===== src/rtl/reg_file_pkg.sv =====
// Shared types and index defaults for the architectural register file.
package reg_file_pkg;

    localparam int REG_DATA_W   = 32;
    localparam int NUM_REGS_DEF = 16;
    localparam int NUM_READ_DEF = 3;
    localparam int REG_ADDR_W   = $clog2(NUM_REGS_DEF);

    localparam int SP_IDX_DEF = 13;
    localparam int LR_IDX_DEF = 14;
    localparam int PC_IDX_DEF = 15;

    typedef logic [REG_DATA_W-1:0] word_t;
    typedef logic [REG_ADDR_W-1:0] reg_addr_t;

    typedef struct packed {
        logic      en;
        reg_addr_t addr;
        word_t     data;
    } wr_port_t;

endpackage


===== src/rtl/param_reg_file_if.sv =====
// Decode/writeback/fetch side bundle of the register file.
// Parity test and error signals exist only when REGFILE_PARITY_EN is defined.
interface param_reg_file_if #(
    parameter int DATA_W   = reg_file_pkg::REG_DATA_W,
    parameter int NUM_REGS = reg_file_pkg::NUM_REGS_DEF,
    parameter int NUM_READ = reg_file_pkg::NUM_READ_DEF
);
    localparam int AW = $clog2(NUM_REGS);

    logic                               stall_i;
    logic [NUM_READ-1:0][AW-1:0]        rd_addr_i;
    logic [NUM_READ-1:0][DATA_W-1:0]    rd_data_o;
    logic                               wr0_en_i;
    logic [AW-1:0]                      wr0_addr_i;
    logic [DATA_W-1:0]                  wr0_data_i;
    logic                               wr1_en_i;
    logic [AW-1:0]                      wr1_addr_i;
    logic [DATA_W-1:0]                  wr1_data_i;
    logic [DATA_W-1:0]                  pc_i;
    logic [DATA_W-1:0]                  pc_o;
    logic [DATA_W-1:0]                  sp_o;
    logic                               wr_conflict_o;
`ifdef REGFILE_PARITY_EN
    logic                               inj_par_i;
    logic                               parity_err_o;
`endif

    modport master (
        output stall_i, rd_addr_i, wr0_en_i, wr0_addr_i, wr0_data_i,
               wr1_en_i, wr1_addr_i, wr1_data_i, pc_i,
        input  rd_data_o, pc_o, sp_o, wr_conflict_o
`ifdef REGFILE_PARITY_EN
        , output inj_par_i
        , input  parity_err_o
`endif
    );

    modport slave (
        input  stall_i, rd_addr_i, wr0_en_i, wr0_addr_i, wr0_data_i,
               wr1_en_i, wr1_addr_i, wr1_data_i, pc_i,
        output rd_data_o, pc_o, sp_o, wr_conflict_o
`ifdef REGFILE_PARITY_EN
        , input  inj_par_i
        , output parity_err_o
`endif
    );

endinterface


===== src/rtl/reg_file_bypass_sel.sv =====
// Per-read-port priority mux: captured wr1, then captured wr0, then captured array data.
module reg_file_bypass_sel
    import reg_file_pkg::*;
#(
    parameter int  DATA_W = REG_DATA_W,
    parameter int  ADDR_W = REG_ADDR_W,
    parameter type port_t = wr_port_t
) (
    input  logic [DATA_W-1:0] arr_data_i,
    input  logic [ADDR_W-1:0] rd_addr_i,
    input  port_t             wr0_i,
    input  port_t             wr1_i,
    output logic [DATA_W-1:0] rd_data_o,
    output logic              bypass_o
);

    always_comb begin
        rd_data_o = arr_data_i;
        bypass_o  = 1'b0;
        if (wr1_i.en && (wr1_i.addr == rd_addr_i)) begin
            rd_data_o = wr1_i.data;
            bypass_o  = 1'b1;
        end else if (wr0_i.en && (wr0_i.addr == rd_addr_i)) begin
            rd_data_o = wr0_i.data;
            bypass_o  = 1'b1;
        end
    end

endmodule


===== src/rtl/param_reg_file.sv =====
// Architectural register file: registered reads with write bypass, stall hold, PC/SP taps.
// Optional even-parity storage and checking under REGFILE_PARITY_EN.
module param_reg_file
    import reg_file_pkg::*;
#(
    parameter int DATA_W   = REG_DATA_W,
    parameter int NUM_REGS = NUM_REGS_DEF,
    parameter int NUM_READ = NUM_READ_DEF,
    parameter int SP_IDX   = SP_IDX_DEF,
    parameter int PC_IDX   = PC_IDX_DEF
) (
    input logic             clk_i,
    input logic             rst_n_i,
    param_reg_file_if.slave bus
);

    localparam int AW = $clog2(NUM_REGS);

    typedef struct packed {
        logic              en;
        logic [AW-1:0]     addr;
        logic [DATA_W-1:0] data;
    } port_t;

    logic [DATA_W-1:0]               regs [NUM_REGS];
    port_t                           wr0_eff, wr1_eff, wr0_q, wr1_q;
    logic [NUM_READ-1:0][DATA_W-1:0] arr_q;
    logic [NUM_READ-1:0][AW-1:0]     addr_q;
    logic [NUM_READ-1:0][DATA_W-1:0] rd_data;
    logic                            conflict_q;

    // PC writes are dropped here, so a captured port can never bypass the PC entry.
    always_comb begin
        wr0_eff.en   = bus.wr0_en_i && (bus.wr0_addr_i != AW'(PC_IDX));
        wr0_eff.addr = bus.wr0_addr_i;
        wr0_eff.data = bus.wr0_data_i;
        wr1_eff.en   = bus.wr1_en_i && (bus.wr1_addr_i != AW'(PC_IDX));
        wr1_eff.addr = bus.wr1_addr_i;
        wr1_eff.data = bus.wr1_data_i;
    end

    always_ff @(posedge clk_i or negedge rst_n_i) begin
        if (!rst_n_i) begin
            for (int i = 0; i < NUM_REGS; i++) regs[i] <= '0;
        end else begin
            for (int i = 0; i < NUM_REGS; i++) begin
                if (i == PC_IDX)
                    regs[i] <= bus.pc_i;
                else if (wr1_eff.en && (wr1_eff.addr == AW'(i)))
                    regs[i] <= wr1_eff.data;
                else if (wr0_eff.en && (wr0_eff.addr == AW'(i)))
                    regs[i] <= wr0_eff.data;
            end
        end
    end

    always_ff @(posedge clk_i or negedge rst_n_i) begin
        if (!rst_n_i) begin
            arr_q  <= '0;
            addr_q <= '0;
            wr0_q  <= '0;
            wr1_q  <= '0;
        end else if (!bus.stall_i) begin
            wr0_q <= wr0_eff;
            wr1_q <= wr1_eff;
            for (int p = 0; p < NUM_READ; p++) begin
                addr_q[p] <= bus.rd_addr_i[p];
                arr_q[p]  <= regs[bus.rd_addr_i[p]];
            end
        end
    end

    always_ff @(posedge clk_i or negedge rst_n_i) begin
        if (!rst_n_i) conflict_q <= 1'b0;
        else          conflict_q <= wr0_eff.en && wr1_eff.en && (wr0_eff.addr == wr1_eff.addr);
    end

`ifdef REGFILE_PARITY_EN
    logic [NUM_READ-1:0] bypass;
`endif

    for (genvar p = 0; p < NUM_READ; p++) begin : g_rd
        reg_file_bypass_sel #(
            .DATA_W (DATA_W),
            .ADDR_W (AW),
            .port_t (port_t)
        ) u_sel (
            .arr_data_i (arr_q[p]),
            .rd_addr_i  (addr_q[p]),
            .wr0_i      (wr0_q),
            .wr1_i      (wr1_q),
            .rd_data_o  (rd_data[p]),
`ifdef REGFILE_PARITY_EN
            .bypass_o   (bypass[p])
`else
            .bypass_o   ()
`endif
        );
    end

    assign bus.rd_data_o     = rd_data;
    assign bus.pc_o          = regs[PC_IDX];
    assign bus.sp_o          = regs[SP_IDX];
    assign bus.wr_conflict_o = conflict_q;

`ifdef REGFILE_PARITY_EN
    logic                par [NUM_REGS];
    logic [NUM_READ-1:0] par_q;
    logic                par_err_d, par_err_q;

    always_ff @(posedge clk_i or negedge rst_n_i) begin
        if (!rst_n_i) begin
            for (int i = 0; i < NUM_REGS; i++) par[i] <= 1'b0;
        end else begin
            for (int i = 0; i < NUM_REGS; i++) begin
                if (i == PC_IDX)
                    par[i] <= ^bus.pc_i;
                else if (wr1_eff.en && (wr1_eff.addr == AW'(i)))
                    par[i] <= ^wr1_eff.data;
                else if (wr0_eff.en && (wr0_eff.addr == AW'(i)))
                    par[i] <= (^wr0_eff.data) ^ bus.inj_par_i;
            end
        end
    end

    always_ff @(posedge clk_i or negedge rst_n_i) begin
        if (!rst_n_i) begin
            par_q <= '0;
        end else if (!bus.stall_i) begin
            for (int p = 0; p < NUM_READ; p++) par_q[p] <= par[bus.rd_addr_i[p]];
        end
    end

    always_comb begin
        par_err_d = 1'b0;
        for (int p = 0; p < NUM_READ; p++) begin
            if (!bypass[p] && (par_q[p] != ^arr_q[p])) par_err_d = 1'b1;
        end
    end

    // Evaluated on the next non-stalled edge so each captured read flags at most once.
    always_ff @(posedge clk_i or negedge rst_n_i) begin
        if (!rst_n_i) par_err_q <= 1'b0;
        else          par_err_q <= par_err_d && !bus.stall_i;
    end

    assign bus.parity_err_o = par_err_q;
`endif

endmodule

===== src/flat_wrapper.sv =====
// flat-port wrapper written by rule: the top's interface ports become plain ports
module param_reg_file_flat import reg_file_pkg::*;
#(
    parameter int DATA_W   = REG_DATA_W,
    parameter int NUM_REGS = NUM_REGS_DEF,
    parameter int NUM_READ = NUM_READ_DEF,
    parameter int SP_IDX   = SP_IDX_DEF,
    parameter int PC_IDX   = PC_IDX_DEF
)
  (clk_i, rst_n_i, bus_stall_i, bus_rd_addr_i, bus_wr0_en_i, bus_wr0_addr_i, bus_wr0_data_i, bus_wr1_en_i, bus_wr1_addr_i, bus_wr1_data_i, bus_pc_i, bus_rd_data_o, bus_pc_o, bus_sp_o, bus_wr_conflict_o);
  param_reg_file_if #(.DATA_W(DATA_W), .NUM_REGS(NUM_REGS), .NUM_READ(NUM_READ)) bus_i ();
  input logic clk_i;
  input logic rst_n_i;
  input wire logic [$bits(bus_i.stall_i)-1:0] bus_stall_i;
  input wire logic [$bits(bus_i.rd_addr_i)-1:0] bus_rd_addr_i;
  input wire logic [$bits(bus_i.wr0_en_i)-1:0] bus_wr0_en_i;
  input wire logic [$bits(bus_i.wr0_addr_i)-1:0] bus_wr0_addr_i;
  input wire logic [$bits(bus_i.wr0_data_i)-1:0] bus_wr0_data_i;
  input wire logic [$bits(bus_i.wr1_en_i)-1:0] bus_wr1_en_i;
  input wire logic [$bits(bus_i.wr1_addr_i)-1:0] bus_wr1_addr_i;
  input wire logic [$bits(bus_i.wr1_data_i)-1:0] bus_wr1_data_i;
  input wire logic [$bits(bus_i.pc_i)-1:0] bus_pc_i;
  output wire logic [$bits(bus_i.rd_data_o)-1:0] bus_rd_data_o;
  output wire logic [$bits(bus_i.pc_o)-1:0] bus_pc_o;
  output wire logic [$bits(bus_i.sp_o)-1:0] bus_sp_o;
  output wire logic [$bits(bus_i.wr_conflict_o)-1:0] bus_wr_conflict_o;
  assign bus_i.stall_i = bus_stall_i;
  assign bus_i.rd_addr_i = bus_rd_addr_i;
  assign bus_i.wr0_en_i = bus_wr0_en_i;
  assign bus_i.wr0_addr_i = bus_wr0_addr_i;
  assign bus_i.wr0_data_i = bus_wr0_data_i;
  assign bus_i.wr1_en_i = bus_wr1_en_i;
  assign bus_i.wr1_addr_i = bus_wr1_addr_i;
  assign bus_i.wr1_data_i = bus_wr1_data_i;
  assign bus_i.pc_i = bus_pc_i;
  assign bus_rd_data_o = bus_i.rd_data_o;
  assign bus_pc_o = bus_i.pc_o;
  assign bus_sp_o = bus_i.sp_o;
  assign bus_wr_conflict_o = bus_i.wr_conflict_o;
  param_reg_file #(.DATA_W(DATA_W), .NUM_REGS(NUM_REGS), .NUM_READ(NUM_READ), .SP_IDX(SP_IDX), .PC_IDX(PC_IDX)) u_core (.clk_i(clk_i), .rst_n_i(rst_n_i), .bus(bus_i));
endmodule

===== config.mk =====
export PLATFORM = asap7
export DESIGN_NAME = param_reg_file_flat
export DESIGN_NICKNAME = d
export VERILOG_FILES = /design/src/rtl/reg_file_pkg.sv /design/src/rtl/param_reg_file_if.sv /design/src/rtl/reg_file_bypass_sel.sv /design/src/rtl/param_reg_file.sv /design/src/flat_wrapper.sv
export SDC_FILE = /design/constraint.sdc
export NUM_CORES = 2
export LEC_CHECK = 0
export BUFFER_PORTS_ARGS = -buffer_cell BUFx4_ASAP7_75t_R
export CORE_UTILIZATION = 31
export CORNER = BC
export CTS_CLUSTER_SIZE = 40
export DETAILED_ROUTE_END_ITERATION = 12
export REMOVE_ABC_BUFFERS = 1
export SYNTH_ARGS = -nofsm -noshare
export SYNTH_HDL_FRONTEND = slang
export SYNTH_HIERARCHICAL = 1
export SYNTH_MINIMUM_KEEP_SIZE = 0
export SYNTH_SLANG_ARGS = --single-unit

===== constraint.sdc =====
# times in ps, capacitances in fF
create_clock -name clk_i -period 210 [get_ports clk_i]
set_clock_uncertainty 10 [all_clocks]
set_input_delay 0 -clock clk_i [delete_from_list [all_inputs] [get_ports clk_i]]
set_output_delay 0 -clock clk_i [all_outputs]
set_load 5 [all_outputs]

==> out/summary.txt <==
Pre-antenna DRT Iters - 6
leakage - 0.526 µW
Worst VDD drop - 10.1 mV
Min-Delay Startpoint - bus_wr1_data_i[22]
CTS HTree Levels - 2
Max Fclk - 3.15 GHz
commonest cells after routing, fill and taps aside - BUFx2 (831), NAND2x1 (785), OA211x2 (761)
placed cell areas - 827 µm²
CP Buf/Inv Count - 4
total routed wirelength - 30,900 µm
crit start category - flip-flop
Worst Path Max Fanout - 8
Die H - 51.5 µm
RSZ-0062 raised after global routing - true
Slew @ Worst Pin - 158 ps
Post-route DRC - 0
Ys Warns - 36
failing checks - setup timing
Starting Density - 31.1%
pin count of the biggest net entering global routing - 59
crit path kind - reg2out
Chip Width - 51.5 µm
Cell Rows - 183
WL per Instance - 3.94 µm
status - finished, violations left
final setup fails - 99
IO Port Bufs - 281
Pins Over Slew Limit - 0
final antenna-violating net count - 0
Pwr Density - 22,900 mW/mm²
Tot GR Track Use - 13.3%
Hold Crit Class - in2reg
initial drt markers - 3,042
total core area - 0.00244 mm²
Tmin final - 318 ps
most common cell after layout, fill and taps aside - BUFx2
Sink Count - 695
clock-pin slew on the worst setup and hold paths - 15 ps
CTS max path bufs - 3
PnR worst setup slack - -108 ps
fin crit share - 151%
Post-DP HPWL - 20,200 µm
share of layout cells above drive strength 1 - 45.4%
global-route wire length before repair - 42,000 µm
most used cell, CP - BUFx6f
register area - 263 µm²
Worst setup EP type - output port
cells after synthesis - 5,776
CTS tree - done
Req. time, crit path - 200 ps
Worst-Skew Late Latency - 76 ps
mapped cell area - 760 µm²
cell family with most CP delay - buffers and inverters
gpl congestion - 0.616
Worst path max stage delay - 45 ps
FF-to-FF Start - u_core/bus.pc_o[31]
# Max-Cap Violations - 0
CP arrival - 308 ps
worst path cell trace - INVx2 > BUFx6f > XOR2x2 > OR5x2 > BUFx6f > AND2x2 > OA22x2 > BUFx4
number of CTS-inserted buffers - 43
Worst setup startpoint - u_core/wr0_q[33]
fill count - 11,500
DR vias/cell - 9.14
root buf cell - BUFx16f
synth-to-layout area growth - 21.3%
Die ar. - 0.00265 mm²
Slew headroom - 50.7%
Multi-input gate area - 420 µm²
GRT overflow - 0
Slowest-stage cell, CP - OR5x2
number of global-route vias before repair - 59,600
Final Hold Fails - 0
via count - 71,800
Finished Cell Area - 922 µm²
final setup TNS - -9187 ps
Mean Syn Cell Area - 0.132 µm²
NumNets Final - 7,489
# diodes - 0
I/O pins - 282
==> stage by stage <==
stage          std cells  total power [µW]  setup slack [ps]  hold slack, ps  utilization [%]
5_1_grt             7855             21600              -117            9.43             37.7
3_3_place_gp        6929             15000             -41.9           -3.74             33.9
3_5_place_dp        6929             15100             -42.9           -3.73             33.9
4_1_cts             7839             20900              -111          0.0465             37.5
6_report            7855             21100              -108            15.1             37.7
2_1_floorplan       5750             12900              -218           -26.9                -
==> worst register-to-register path, stage by stage, from the launching register on <==
cell and delay, ps:
DFFASRHQNx1 40, BUFx3 16, BUFx3 21, NAND2x1 7, OA211x2 28, AO21x1 17, OR3x1 24, AO21x1 17
==> state kept, by name, summed over array words and instances, names as in the netlist <==
signal                    flops
u_core/wr0_q                 37
u_core/wr1_q                 37
u_core/addr_q                12
u_core/regs                 448
u_core/bus.sp_o              32
u_core/bus.wr_conflict_o      1
u_core/bus.pc_o              32
u_core/arr_q                 96
==> layer usage <==
metal	routed length, µm	global-route usage [%]	vias to the layer above
M7	8	0.0310	-
M6	36	0.0346	2
M5	983	2.62	32
M4	5400	5.61	712
M3	14600	26.6	7817
M2	9940	30.3	39900
M1	-	-	23300
==> repair_timing <==
item / in CTS / in global routing
gates cloned: 3 / 0
endpoints found under the hold margin: 1385 / 0
pin swaps: 39 / 37
gates resized for setup: 167 / 85
setup buffers: 6 / 19
setup endpoints to repair: 97 / 97
hold buffers: 828 / 0
==> where the power goes <==
| group | switching (µW) | internal, µW |
|---|---|---|
| Sequential | 1230 | 5890 |
| Combinational | 3890 | 4820 |
| Clock | 2020 | 3250 |
==> area by class of cell <==
class | count | area share (%)
repair buffers | 1573 | 16.1
clock inverters | 9 | 0.133
inverters | 494 | 2.38
multi-input cells | 3866 | 45.6
clock buffers | 65 | 2.47
tie cells | 695 | 3.30
flip-flops and latches | 695 | 28.6
well taps | 458 | 1.45
==> worst paths after layout <==
path	endpoint	slack [ps]	cells past startpoint
max	bus_rd_data_o[69]	-108	8
min	u_core/bus.sp_o[22]	15	7
max reg2reg	u_core/arr_q[95]	21	7
min reg2reg	u_core/arr_q[84]	45	2
max in group asynchronous	u_core/regs[328]	56	8
min in group asynchronous	u_core/regs[353]	31	7
Note: power is estimated with default switching activity, not from simulation.
